==> src/rtl/mode_switch_sequencer.sv <==
// mode_switch_sequencer: debounces a raw board switch, rejects illegal codes
// and applies the requested ADC mode break-before-make (drain the active
// converter, hold mode_select at 000 for a settle period, then apply).
module mode_switch_sequencer #(
    parameter int DEBOUNCE_CYCLES = 1000000,
    parameter int SETTLE_CYCLES   = 1000,
    parameter int DRAIN_TIMEOUT   = 100000
) (
    input  logic       clk,
    input  logic       reset,
    input  logic [2:0] mode_request,
    input  logic       conv_busy,
    output logic [2:0] mode_select,
    output logic       ready,
    output logic       switching,
    output logic       drain_timeout,
    output logic       bad_request
);

    localparam int DW   = $clog2(DEBOUNCE_CYCLES + 1);
    localparam int TMAX = (SETTLE_CYCLES > DRAIN_TIMEOUT) ? SETTLE_CYCLES : DRAIN_TIMEOUT;
    localparam int TW   = $clog2(TMAX + 1);

    localparam logic [DW-1:0] DEB_LAST    = DW'(DEBOUNCE_CYCLES - 1);
    localparam logic [DW-1:0] DEB_MAX     = DW'(DEBOUNCE_CYCLES);
    localparam logic [TW-1:0] DRAIN_LAST  = TW'(DRAIN_TIMEOUT - 1);
    localparam logic [TW-1:0] SETTLE_LAST = TW'(SETTLE_CYCLES - 1);

    typedef enum logic [1:0] {
        ST_ACTIVE = 2'd0,
        ST_DRAIN  = 2'd1,
        ST_SETTLE = 2'd2
    } state_t;

    // Only OFF and the three one-hot modes may ever reach the decoder.
    function automatic logic is_legal(input logic [2:0] code);
        return (code == 3'b000) || (code == 3'b001) ||
               (code == 3'b010) || (code == 3'b100);
    endfunction

    // Input path state
    logic [2:0]    sync1_q, sync1_d;
    logic [2:0]    sync2_q, sync2_d;
    logic [2:0]    prev_q, prev_d;
    logic [DW-1:0] deb_cnt_q, deb_cnt_d;
    logic          accept;
    logic [2:0]    target_q, target_d;
    logic          bad_q, bad_d;

    // Sequencer state
    state_t        state_q, state_d;
    logic [TW-1:0] timer_q, timer_d;
    logic [2:0]    current_q, current_d;
    logic [2:0]    mode_select_q, mode_select_d;

    // Synchronizer, debounce counter and request acceptance.
    always_comb begin
        sync1_d   = mode_request;
        sync2_d   = sync1_q;
        prev_d    = sync2_q;
        deb_cnt_d = deb_cnt_q;
        accept    = 1'b0;
        target_d  = target_q;
        bad_d     = 1'b0;
        if (sync2_q != prev_q) begin
            deb_cnt_d = '0;
        end else if (deb_cnt_q != DEB_MAX) begin
            // Saturation makes acceptance fire exactly once per stable run.
            deb_cnt_d = deb_cnt_q + DW'(1);
            accept    = (deb_cnt_q == DEB_LAST);
        end
        if (accept) begin
            if (is_legal(sync2_q)) begin
                target_d = sync2_q;
            end else begin
                bad_d = 1'b1;
            end
        end
    end

    // State register: all flops, asynchronously cleared to the OFF/ACTIVE state.
    always_ff @(posedge clk or posedge reset) begin
        if (reset) begin
            sync1_q       <= 3'b000;
            sync2_q       <= 3'b000;
            prev_q        <= 3'b000;
            deb_cnt_q     <= '0;
            target_q      <= 3'b000;
            bad_q         <= 1'b0;
            state_q       <= ST_ACTIVE;
            timer_q       <= '0;
            current_q     <= 3'b000;
            mode_select_q <= 3'b000;
        end else begin
            sync1_q       <= sync1_d;
            sync2_q       <= sync2_d;
            prev_q        <= prev_d;
            deb_cnt_q     <= deb_cnt_d;
            target_q      <= target_d;
            bad_q         <= bad_d;
            state_q       <= state_d;
            timer_q       <= timer_d;
            current_q     <= current_d;
            mode_select_q <= mode_select_d;
        end
    end

    // Next-state logic: ACTIVE -> (DRAIN) -> SETTLE -> ACTIVE, with DRAIN revert.
    always_comb begin
        state_d   = state_q;
        timer_d   = timer_q;
        current_d = current_q;
        case (state_q)
            ST_ACTIVE: begin
                if (target_q != current_q) begin
                    timer_d = '0;
                    // From OFF there is no converter to drain.
                    state_d = (current_q != 3'b000) ? ST_DRAIN : ST_SETTLE;
                end
            end
            ST_DRAIN: begin
                if (target_q == current_q) begin
                    // Request reverted: keep the running mode, no OFF gap.
                    state_d = ST_ACTIVE;
                    timer_d = '0;
                end else if (!conv_busy || (timer_q == DRAIN_LAST)) begin
                    state_d = ST_SETTLE;
                    timer_d = '0;
                end else begin
                    timer_d = timer_q + TW'(1);
                end
            end
            ST_SETTLE: begin
                if (timer_q == SETTLE_LAST) begin
                    // Latest target wins, even if it changed while settling.
                    current_d = target_q;
                    state_d   = ST_ACTIVE;
                    timer_d   = '0;
                end else begin
                    timer_d = timer_q + TW'(1);
                end
            end
            default: begin
                state_d = ST_ACTIVE;
                timer_d = '0;
            end
        endcase
    end

    // Outputs: status from the current state; mode_select registered so it
    // lines up with the state it belongs to (000 for every SETTLE cycle).
    always_comb begin
        ready         = (state_q == ST_ACTIVE);
        switching     = (state_q == ST_DRAIN) || (state_q == ST_SETTLE);
        drain_timeout = (state_q == ST_DRAIN) && (target_q != current_q) &&
                        conv_busy && (timer_q == DRAIN_LAST);
        mode_select_d = (state_d == ST_SETTLE) ? 3'b000 : current_d;
    end

    assign mode_select = mode_select_q;
    assign bad_request = bad_q;

    // Decoder must only ever see OFF or a single mode.
    a_onehot0: assert property (@(posedge clk) disable iff (reset)
        $onehot0(mode_select));

    // No direct hop between two different non-zero modes.
    a_bbm: assert property (@(posedge clk) disable iff (reset)
        ((mode_select != $past(mode_select)) && ($past(mode_select) != 3'b000))
        |-> (mode_select == 3'b000));

endmodule

==> config.mk <==
export PLATFORM = asap7
export DESIGN_NAME = mode_switch_sequencer
export DESIGN_NICKNAME = d
export VERILOG_FILES = /design/src/rtl/mode_switch_sequencer.sv
export SDC_FILE = /design/constraint.sdc
export NUM_CORES = 1
export LEC_CHECK = 0
export BUFFER_PORTS_ARGS = -buffer_cell BUFx2_ASAP7_75t_R
export CAP_MARGIN = 10
export CORE_MARGIN = 1
export CORE_UTILIZATION = 55
export CORNER = BC
export CTS_BUF_LIST = BUFx4_ASAP7_75t_R
export DETAILED_ROUTE_END_ITERATION = 10
export PLACE_DENSITY_LB_ADDON = 0.08
export SLEW_MARGIN = 20
export SYNTH_ARGS = -nofsm -noshare
export SYNTH_HDL_FRONTEND = slang
export SYNTH_SLANG_ARGS = --single-unit
==> constraint.sdc <==
# times in ps, capacitances in fF
create_clock -name clk -period 290 [get_ports clk]
set_clock_uncertainty 15 [all_clocks]
set_input_delay 58 -clock clk [delete_from_list [all_inputs] [get_ports clk]]
set_output_delay 58 -clock clk [all_outputs]
set_load 0.5 [all_outputs]
; ---- Word-level counts from Yosys, hierarchy flattened
; Cells that the tools add are included.
[word_totals]
in_bits = 6
ff_bits = 58
wordCells = 60
output_inout_bits = 7
[classes]
mux = 20
n_addsub = 2
n_reduce_logical = 14
n_eq_ne = 14
[ops]
columns = cell, count
row1 = 17-bit 2-to-1 mux, 4
row2 = 17-bit one-hot mux with 3 select lines, 1
row3 = 20-bit 2-to-1 mux, 2
row4 = 20-bit by 1-bit adder with 20-bit output (second input constant), 1
row5 = 20-bit equality test (second input constant), 1
row6 = 20-bit != test (second input constant), 1
row7 = 17-bit by 1-bit adder with 17-bit output (second input constant), 1
row8 = 17-bit by 10-bit equality test with 1-bit output (second input constant), 1
row9 = 17-bit equality test (second input constant), 1
row10 = 2-bit 2-to-1 mux, 5
row11 = 3-bit 2-to-1 mux, 3
row12 = 3-bit != test, 2
row13 = 2-bit one-hot mux with 3 select lines, 1
row14 = 1-bit logical OR, 5
row15 = 2-bit equality test (second input constant), 2
row16 = 1-bit 2-to-1 mux, 4
row17 = 3-bit by 1-bit equality test with 1-bit output (second input constant), 1
row18 = 3-bit by 2-bit equality test with 1-bit output (second input constant), 1
row19 = 3-bit equality test, 1
row20 = 3-bit equality test (second input constant), 1
row21 = 1-bit logical AND, 3
row22 = 3-bit zero test, 1
row23 = 3-bit nonzero test, 1
row24 = 2-bit by 1-bit equality test with 1-bit output (second input constant), 1
row25 = 5 further kinds, 5

; ---- Longest topological paths before layout
; Gate-level depths: netlist (run 1).
[depth]
ltp_word = 7
depth_mapped = 7
mapped_depth_nobuf = 5

; ---- Worst setup path before layout (run 1)
; No wires, ideal clock.
[synth_path]
path_type = register to register
from = register deb_cnt_q[0]
to = register deb_cnt_q[17]
required_ps = 260.4
synth_period_minus_slack_ps = 250.2
setup_time_ps = 14.6
path_stages_with_launch = 7
t_arrival_ps = 220.7
setup_slack_ps = 39.8
path_buffers = 1
path_cell_list = DFFASRHQNx1 OR5x1 OR4x1 BUFx3 OR4x1 XOR2x2 AND2x4
[synth_between]
elab_chain_len = 3
elab_cells_between_ends = 5
classes_between = add/sub: 1 / eq/ne: 1 / mux: 2 / reduce/logical: 1
[synth_rtl]
columns = element, line
row1 = "start, declared", 45  ; logic [DW-1:0] deb_cnt_q, deb_cnt_d;
row2 = "start signal, assigned", 98  ; deb_cnt_q <= deb_cnt_d;
row3 = 20-bit by 1-bit adder with 20-bit output, 69  ; deb_cnt_d = deb_cnt_q + DW'(1);
row4 = 20-bit 2-to-1 mux, 67  ; end else if (deb_cnt_q != DEB_MAX) begin
row5 = 20-bit 2-to-1 mux, 65  ; if (sync2_q != prev_q) begin
; Several ways; a longest one is shown, not always the timed one. The select of a mux whose other input is x is not followed.
; A chain may end at the register's enable or synchronous reset.

; ---- Worst setup path after layout (run 1)
[layout_path]
from = register current_q[2]
to = output drain_timeout
[layout_between]
elab_chain_len = 4
[layout_rtl]
columns = element, line
row1 = "start, declared", 53  ; logic [2:0] current_q, current_d;
row2 = "start signal, assigned", 103  ; current_q <= current_d;
row3 = 3-bit != test, 155  ; drain_timeout = (state_q == ST_DRAIN) && (target_q != current_q) &&
row4 = 1-bit logical AND (2 in a row), 155
row5 = 1-bit logical AND, 156  ; conv_busy && (timer_q == DRAIN_LAST);
row6 = "end, declared", 16  ; output logic drain_timeout,
; No other way between the ends.

==> impl_metrics.json, run 1 <==
{
  "drive_gt1_share_pct": 22.65,
  "synth.distinct_cells": 32,
  "worstRegToRegCells": 5,
  "ys_top_cells_by_area": "DFFASRHQNx1, AND3x1, NAND2x1",
  "io_pins": 13,
  "core_region_area_sq_um": 76.05,
  "totalWireLength_microns": 662,
  "preCtsSetupSlack_ps": 42.79,
  "startpoint_type": "flop",
  "min_period_over_period_pct": 97.64,
  "htree_levels": 3,
  "antenna_cells": 0,
  "die-area_sq_um": 118.1,
  "worst-r2r-setup-slack_ps": 40,
  "finalHoldViolCount": 0,
  "endpoint": "drain_timeout",
  "vias_per_cell": 6.547,
  "grt_max_degree": 59,
  "path_depth": 5,
  "cts_tree": "done",
  "synth.avg_cell_area_sq_um": 0.1567,
  "relSlewSlack_pct": 58.95,
  "min_period_ps": 283.1,
  "cts_buffers": 9,
  "globalRouteOverflowTotal": 0,
  "yosysTopAreaCell": "DFFASRHQNx1",
  "ctsRootBufferMaster": "BUFx4",
  "grtUsageTotal_pct": 7.123,
  "clk_latency_ps": 44,
  "drv_slew": 0,
  "yosysTopAreaCellShare_pct": 50.84,
  "critical_path_peak_fanout": 4,
  "crit_chain": "XNOR2x2 > NAND3x1 > AND3x1 > AND5x1 > BUFx2",
  "setup_ws_ps": 6.852,
  "grt_pass1_wl_microns": 1117,
  "r2r-start": "timer_q[0]",
  "die_h_microns": 10.87,
  "place_area_sq_um": 48.20,
  "post_cts_resized": 0,
  "critPathMaxStageDelay_ps": 49,
  "worstPathRequired_ps": 217,
  "crit_buf_inv": 1,
  "setup_viol": 0,
  "num-fill-cells": 419,
  "fin_cells": 426,
  "slowest_stage": "DFFASRHQNx1",
  "drv_cap": 0,
  "max_freq_ghz": 3.532,
  "vdd_drop_max_uv": 3157,
  "cts.sinks": 58,
  "endpoint_kind": "primary output",
  "fp.dieW_microns": 10.87,
  "hold_path_class": "input pin to flop",
  "synth_area_sq_um": 43.24,
  "async_reset_ff_share_pct": 100.0,
  "port_buffers": 12,
  "postSynth.topFlopCell": "DFFASRHQNx1",
  "syn_to_final_growth_pct": 15.75,
  "worst_pin_slew_ps": 131.4,
  "wl_per_cell_microns": 1.554,
  "rsz0062_at_grt": "false",
  "critical_path.startpoint": "current_q[2]",
  "clk_pin_slew_worst_paths_ps": 14,
  "clockBufferDepth": 2,
  "start_util_pct": 56.86,
  "crit_type": "flop to primary output",
  "drcViolationCount": 0,
  "crit_family": "simple AND/OR/NAND/NOR gates",
  "ant_nets": 0,
  "drt-initial-drc-count": 118,
  "dpl.cell_count": 405,
  "dr.pass1.iters": 3,
  "cp.arrival_ps": 210,
  "routabilityCongestion": 0.5607,
  "yosysWarnings": 1,
  "power_density_mw_per_mm2": 8153,
  "setup-tns-final_ps": 0,
  "synth_cells": 276,
  "ys_seq_area_share_pct": 50.84,
  "grt_pass1_vias": 2506,
  "rows": 32,
  "finalNetCount": 364,
  "synth-seq-cells": 58,
  "status": "complete, no violations",
  "vias": 2789,
  "final_area_sq_um": 50.05,
  "hpwlAfterDp_microns": 480.7,
  "p_leak_uw": 0.02197,
  "r2r_end": "timer_q[10]"
}
routing by layer:
metal | global-route usage (%) | wire length (microns)
M2 | 17.89 | 266
M3 | 13.14 | 322
M4 | 1.705 | 60
M5 | 2.431 | 13
M6 | 0 | 0
M7 | 0 | 0
report_power, final:
group	total [uW]	switching (uW)	internal, uW
clock	200	105	94.9
sequential	179	2.09	177
combinational	29.4	20.9	8.48
timing repair:
item,4_1_cts,5_1_grt
endpoints found under the hold margin,3,0
endpoints found under the setup margin,0,1
hold buffers,3,0
setup buffers,0,3
cell type report:
type	instances	area, sq um	share of cell area, %
multi-input cells	177	19.14	38.25
tie cells	58	2.537	5.068
well taps	64	1.866	3.729
flip-flops and latches	58	21.99	43.93
inverters	31	1.356	2.709
clock buffers	11	1.123	2.243
repair buffers	23	1.793	3.583
clock inverters	4	0.2479	0.4952
logic make-up after synthesis:
kind of cell | Yosys count | synth area share, %
simple gates | 128 | 28.42
other cells | 1 | 0.1011
fa+ha+maj | 1 | 0.3034
compound gates | 33 | 9.980
flops | 58 | 50.84
xor+xnor | 15 | 5.563
buf+inv | 40 | 4.788
cell usage after synthesis, types with 3 or more instances:
cell / number
AND5x1: 6
AOI211x1: 3
NAND2x1: 20
NOR3x1: 4
AOI21x1: 6
AND3x1: 32
OR4x1: 11
AND4x1: 3
BUFx3: 4
OA21x2: 3
INVx1: 31
DFFASRHQNx1: 58
OAI21x1: 9
OR2x2: 9
NOR2x1: 5
BUFx2: 5
XOR2x2: 8
OR3x1: 20
XNOR2x2: 7
OR5x1: 7
AND2x2: 7
OA211x2: 4
through the flow:
step | hold slack (ps) | utilization [%] | power, uW
after floorplan | 15.83 | - | 207.3
after global placement | 15.90 | 63.38 | 211.7
after detailed placement | 16.39 | 63.38 | 212.1
after CTS | 7.700 | 65.47 | 410.0
after global routing | 6.631 | 65.82 | 421.3
final | 8.854 | 65.82 | 408.1
worst register-to-register path, stage delays in order, from the launching register on:
cell and delay, ps:
DFFASRHQNx1 55, OR4x1 36, OR3x1 24, OA31x2 18
AO221x1 50, OA211x2 49
registers in the layout, summed over array words and instances (netlist names), 3 cells and up:
name	flops
deb_cnt_q	20
timer_q	17
current_q	3
mode_select	3
prev_d	3
prev_q	3
sync1_q	3
target_q	3
worst min-delay path by stage:
stage / from / to / slack [ps] / depth (start not counted)
floorplan: sync1_q[0] / prev_d[0] / 16 / 1
global placement: sync1_q[0] / prev_d[0] / 16 / 1
detailed placement: sync1_q[2] / prev_d[2] / 16 / 1
CTS: mode_request[2] / sync1_q[2] / 8 / 2
global route: mode_request[2] / sync1_q[2] / 7 / 2
finish: mode_request[2] / sync1_q[2] / 9 / 2
layout by cell type, fill, tap and decap left out, types with 3 or more instances in the layout:
| master | n |
|---|---|
| AND2x2 | 7 |
| OR2x2 | 9 |
| BUFx2 | 15 |
| OR5x1 | 7 |
| XOR2x2 | 8 |
| AOI211x1 | 3 |
| NAND2x1 | 20 |
| OR3x1 | 20 |
| OA21x2 | 3 |
| XNOR2x2 | 7 |
| AND3x1 | 32 |
| BUFx4 | 11 |
| TIEHIx1 | 58 |
| INVx1 | 31 |
| INVx2 | 3 |
| BUFx3 | 8 |
| NOR3x1 | 4 |
| AND5x1 | 6 |
| OR4x1 | 11 |
| AOI21x1 | 6 |
| OA211x2 | 4 |
| NOR2x1 | 5 |
| AND4x1 | 3 |
| OAI21x1 | 9 |
| DFFASRHQNx1 | 58 |
(Power assumes the default switching activity.)
==> inputs of run 2 (changes only) <==
--- a/config.mk
+++ b/config.mk
@@ -8,7 +8,7 @@
 export BUFFER_PORTS_ARGS = -buffer_cell BUFx2_ASAP7_75t_R
 export CAP_MARGIN = 10
 export CORE_MARGIN = 1
-export CORE_UTILIZATION = 55
+export CORE_UTILIZATION = 60
 export CORNER = BC
 export CTS_BUF_LIST = BUFx4_ASAP7_75t_R
 export DETAILED_ROUTE_END_ITERATION = 10
==> constraint.sdc (replaced) <==
# times in ps, capacitances in fF
create_clock -name clk -period 310 [get_ports clk]
set_clock_uncertainty 15 [all_clocks]
set_input_delay 62 -clock clk [delete_from_list [all_inputs] [get_ports clk]]
set_output_delay 62 -clock clk [all_outputs]
set_load 0.5 [all_outputs]
==> run 2 against run 1 <==
  * Clock-buffer cell count fell by 2
  * Power fell by 7.9%
  * Final cell count fell by 1.6%
  * Die area fell by 6.8%
  * Register-to-register slack improved by 12 ps
  * Setup slack improved by 9.1 ps
==> impl_metrics.json, run 2 (same netlist as run 1, synthesis figures left out) <==
{
  "cts.sinks": 58,
  "fp.dieW_microns": 10.49,
  "globalRouteOverflowTotal": 0,
  "hold_depth": 2,
  "startpoint_type": "flop",
  "dr.pass1.iters": 4,
  "multiInputGateArea_sq_um": 19.14,
  "critical_path_peak_fanout": 4,
  "finalHoldViolCount": 0,
  "grt_pass1_wl_microns": 1141,
  "worstPathRequired_ps": 233,
  "post-cts-setup-buffers": 0,
  "htree_levels": 3,
  "num-fill-cells": 369,
  "crit_type": "flop to primary output",
  "hpwlAfterDp_microns": 468.2,
  "largest_register_ffs": 20,
  "final_cell_mix": "DFFASRHQNx1, TIEHIx1, AND3x1",
  "grtUsageTotal_pct": 7.970,
  "drt-m2-wl_microns": 264,
  "wl_per_cell_microns": 1.594,
  "status": "complete, no violations",
  "io_pins": 13,
  "setup-tns-final_ps": 0,
  "clk_latency_ps": 45,
  "place_area_sq_um": 47.88,
  "clockBufferDepth": 2,
  "holdPathEnd": "sync1_q[0]",
  "reg_top3": "deb_cnt_q x20, timer_q x17",
  "totalWireLength_microns": 668,
  "ant_nets": 0,
  "grt_pass1_vias": 2516,
  "grt_max_degree": 59,
  "drive_gt1_share_pct": 21.57,
  "endpoint_kind": "primary output",
  "regArea_sq_um": 21.99,
  "drcViolationCount": 0,
  "die_h_microns": 10.49,
  "worst_pin_slew_ps": 129.9,
  "regMostFlops": "deb_cnt_q",
  "core_region_area_sq_um": 70.51,
  "final_area_sq_um": 49.46,
  "finalNetCount": 358,
  "wl_m3_microns": 327,
  "min_from": "mode_request[0]",
  "rows": 31,
  "max_freq_ghz": 3.401,
  "wl_m4_microns": 60,
  "worst-r2r-setup-slack_ps": 51,
  "start_util_pct": 61.33,
  "r2r_end": "timer_q[7]",
  "power_density_mw_per_mm2": 7598,
  "hold_path_class": "input pin to flop",
  "syn_to_final_growth_pct": 14.36,
  "vias": 2825,
  "cts_tree": "done",
  "vias_per_cell": 6.742,
  "cts_buffers": 9,
  "setup_viol": 0,
  "drt-initial-drc-count": 95,
  "die-area_sq_um": 110.0,
  "port_buffers": 12,
  "post_cts_resized": 0,
  "drv_cap": 0,
  "vdd_drop_max_uv": 2538,
  "clk_pin_slew_worst_paths_ps": 15,
  "min_period_over_period_pct": 94.84,
  "relSlewSlack_pct": 59.41,
  "cp.arrival_ps": 217,
  "ctsRootBufferMaster": "BUFx4",
  "min_period_ps": 294.0,
  "worstRegToRegCells": 5,
  "p_leak_uw": 0.02110,
  "rsz0062_at_grt": "false",
  "drv_slew": 0,
  "r2r-start": "timer_q[0]",
  "routabilityCongestion": 0.5511,
  "antenna_cells": 0
}
-- run 2: cell count changes in the layout (fill, tap and decap cells not counted) --
cell   change
BUFx3      -6
BUFx4      -2
INVx2      +2
INVx3      +1
-- run 2: what timing repair did --
action / 4_1_cts / 5_1_grt
endpoints found under the hold margin: 3 / 0
hold buffers: 3 / 0
setup endpoints to repair: 0 / 0
-- run 2: per-layer routing --
metal,track usage [%],up-vias,share of wire (%)
M4,2.021,22,9.0
M1,-,1060,-
M2,19.25,1575,40
M5,3.136,0,2.4
M6,0,0,0
M3,15.00,168,49
M7,0,-,0
-- run 2: stage by stage --
step / setup WS, ps / std cells / power (uW) / hold WS [ps] / util [%]
final: 16.00 / 419 / 375.8 / 11.74 / 70.14
after global placement: 57.88 / 400 / 196.7 / 15.95 / 67.91
after CTS: 15.79 / 419 / 378.1 / 10.51 / 70.14
after floorplan: 59.78 / 333 / 193.9 / 15.83 / -
after global routing: 11.45 / 419 / 389.6 / 9.250 / 70.14
after detailed placement: 56.70 / 400 / 196.9 / 16.12 / 67.91
-- run 2: how the worst max path moves through the flow --
stage / startpoint / to / slack (ps)
finish: current_q[2] / drain_timeout / 16
global route: current_q[2] / drain_timeout / 11
CTS: current_q[2] / drain_timeout / 16
detailed placement: current_q[1] / timer_q[16] / 57
global placement: current_q[0] / timer_q[16] / 58
floorplan: deb_cnt_q[0] / deb_cnt_q[17] / 60
-- run 2: critical path, stage by stage (launching register included) --
cell,delay [ps]
DFFASRHQNx1,53
XNOR2x2,32
NAND3x1,17
AND3x1,26
AND5x1,30
BUFx2,14
-- run 2: layout make-up --
class                   count  area share (%)
flip-flops and latches     58           44.46
multi-input cells         177           38.71
tie cells                  58           5.130
well taps                  62           3.656
inverters                  31           2.742
repair buffers             17           2.565
clock buffers               9           1.857
clock inverters             7          0.8844
-- run 2: power breakdown --
group          internal, uW  leakage, uW  total [uW]  switching, uW
Sequential              166      0.00594         168           2.54
Clock                  77.3     0.000946         182            105
Combinational          7.00       0.0142        25.7           18.6
==> inputs of run 3 (changes only) <==
--- a/config.mk
+++ b/config.mk
@@ -7,6 +7,7 @@
 export LEC_CHECK = 0
 export BUFFER_PORTS_ARGS = -buffer_cell BUFx2_ASAP7_75t_R
 export CAP_MARGIN = 10
+export CORE_ASPECT_RATIO = 1.75
 export CORE_MARGIN = 1
 export CORE_UTILIZATION = 60
 export CORNER = BC
==> run 3 against run 2 <==
  * Highest routed layer unchanged
  * Die area is 1.2% higher
  * Setup slack better by 0.95 ps
  * Sequential power about the same
  * Flip-flop and latch count is the same
  * Fmax is 0.32% higher
  * Critical path type unchanged
  * Final cell count rose by 5.0%
  * Critical endpoint unchanged
  * Register-to-register slack hardly changed
  * Combinational power grew 3%
  * First-iteration DRC count decreased by 52%
  * Utilization rose by 1.0 points
==> impl_metrics.json, run 3 (same netlist as run 1, synthesis figures left out) <==
{
  "cts.sinks": 58,
  "reg_top3": "deb_cnt_q x20, timer_q x17",
  "finalHoldViolCount": 0,
  "cts_tree": "done",
  "grt_max_degree": 59,
  "fp.dieW_microns": 8.417,
  "startpoint_type": "flop",
  "htree_levels": 3,
  "port_buffers": 12,
  "hpwlAfterDp_microns": 541.2,
  "vdd_drop_max_uv": 2774,
  "slowest_stage": "DFFASRHQNx1",
  "clk_pin_slew_worst_paths_ps": 15,
  "vias": 2791,
  "grt_pass1_vias": 2716,
  "grtUsageTotal_pct": 8.556,
  "endpoint_kind": "primary output",
  "power_density_mw_per_mm2": 7695,
  "relSlewSlack_pct": 51.83,
  "cp.arrival_ps": 216,
  "rows": 41,
  "final_cell_mix": "DFFASRHQNx1, TIEHIx1, AND3x1",
  "core_region_area_sq_um": 70.54,
  "clockBufferDepth": 2,
  "worst_pin_slew_ps": 154.2,
  "power_uw": 386.3,
  "wl_per_cell_microns": 1.636,
  "critPathMaxStageDelay_ps": 53,
  "final_area_sq_um": 50.20,
  "fin_cells": 440,
  "regMostFlops": "deb_cnt_q",
  "ant_nets": 0,
  "max_freq_ghz": 3.412,
  "ctsRootBufferMaster": "BUFx4",
  "worstPathRequired_ps": 233,
  "place_area_sq_um": 48.55,
  "status": "complete, no violations",
  "die_h_microns": 13.23,
  "critical_path_peak_fanout": 4,
  "setup-tns-final_ps": 0,
  "drv_slew": 0,
  "min_period_ps": 293.1,
  "rsz0062_at_grt": "false",
  "die-area_sq_um": 111.4,
  "routabilityCongestion": 0.5444,
  "totalWireLength_microns": 720,
  "dpl.cell_count": 421,
  "crit_family": "simple AND/OR/NAND/NOR gates",
  "cts_buffers": 9,
  "drt-initial-drc-count": 46,
  "min_period_over_period_pct": 94.53,
  "worst-r2r-setup-slack_ps": 52,
  "globalRouteOverflowTotal": 0,
  "hold_path_class": "input pin to flop",
  "post-cts-setup-buffers": 0,
  "syn_to_final_growth_pct": 16.08,
  "drcViolationCount": 0,
  "clk_latency_ps": 46,
  "largest_register_ffs": 20,
  "vias_per_cell": 6.343,
  "num-fill-cells": 387,
  "post_cts_resized": 0,
  "grt_pass1_wl_microns": 1200,
  "p_leak_uw": 0.02126,
  "antenna_cells": 0,
  "start_util_pct": 61.31,
  "finalNetCount": 359,
  "drv_cap": 0,
  "setup_viol": 0,
  "crit_buf_inv": 1,
  "crit_chain": "XNOR2x2 > NAND3x1 > AND3x1 > AND5x1 > BUFx2",
  "io_pins": 13,
  "cts_hold_buf": 3,
  "crit_type": "flop to primary output",
  "drive_gt1_share_pct": 21.79,
  "hold_slack_ps": 10.76,
  "dr.pass1.iters": 4
}
==> run 3: changes by cell type in the layout (fill, tap and decap cells not counted) <==
| cell | delta |
|---|---|
| BUFx4 | +1 |
| INVx2 | -2 |
| INVx4 | +1 |
| BUFx3 | +1 |
==> run 3: final timing paths <==
kind | startpoint | end | depth (start not counted)
worst min-delay path | mode_request[1] | sync1_q[1] | 2
worst max register to register | current_q[2] | timer_q[16] | 4
worst min register to register | sync1_q[1] | prev_d[1] | 1
min in group asynchronous | reset | current_q[0] | 3
worst max-delay path | current_q[2] | drain_timeout | 5
max in group asynchronous | reset | deb_cnt_q[12] | 3
==> run 3: layer usage <==
| metal | part of all wire (%) | wire length [microns] | vias up | GRT usage [%] |
|---|---|---|---|---|
| M1 | - | - | 1062 | - |
| M2 | 29 | 207 | 1587 | 14.24 |
| M3 | 63 | 454 | 119 | 21.19 |
| M4 | 5.3 | 38 | 23 | 2.067 |
| M5 | 2.9 | 21 | 0 | 3.507 |
| M6 | 0 | 0 | 0 | 0 |
| M7 | 0 | 0 | - | 0 |
==> run 3: cell type report <==
| type | count | area (sq um) | area share (%) |
|---|---|---|---|
| clock buffers | 10 | 1.021 | 2.033 |
| flip-flops and latches | 58 | 21.99 | 43.80 |
| well taps | 82 | 2.391 | 4.763 |
| tie cells | 58 | 2.537 | 5.054 |
| clock inverters | 6 | 0.4082 | 0.8132 |
| inverters | 31 | 1.356 | 2.701 |
| repair buffers | 18 | 1.356 | 2.701 |
| multi-input cells | 177 | 19.14 | 38.14 |
==> run 3: metrics by stage <==
| step | utilization [%] | setup WS, ps |
|---|---|---|
| 4_1_cts | 71.17 | 17.14 |
| 5_1_grt | 71.17 | 10.09 |
| 3_3_place_gp | 68.83 | 59.16 |
| 3_5_place_dp | 68.83 | 58.07 |
| 6_report | 71.17 | 16.95 |
| 2_1_floorplan | - | 59.78 |
==> run 3: report_power, final <==
part | total [uW] | internal, uW | switching, uW
Combinational | 26.4 | 7.45 | 18.9
Clock | 192 | 84.8 | 107
Sequential | 168 | 165 | 2.49
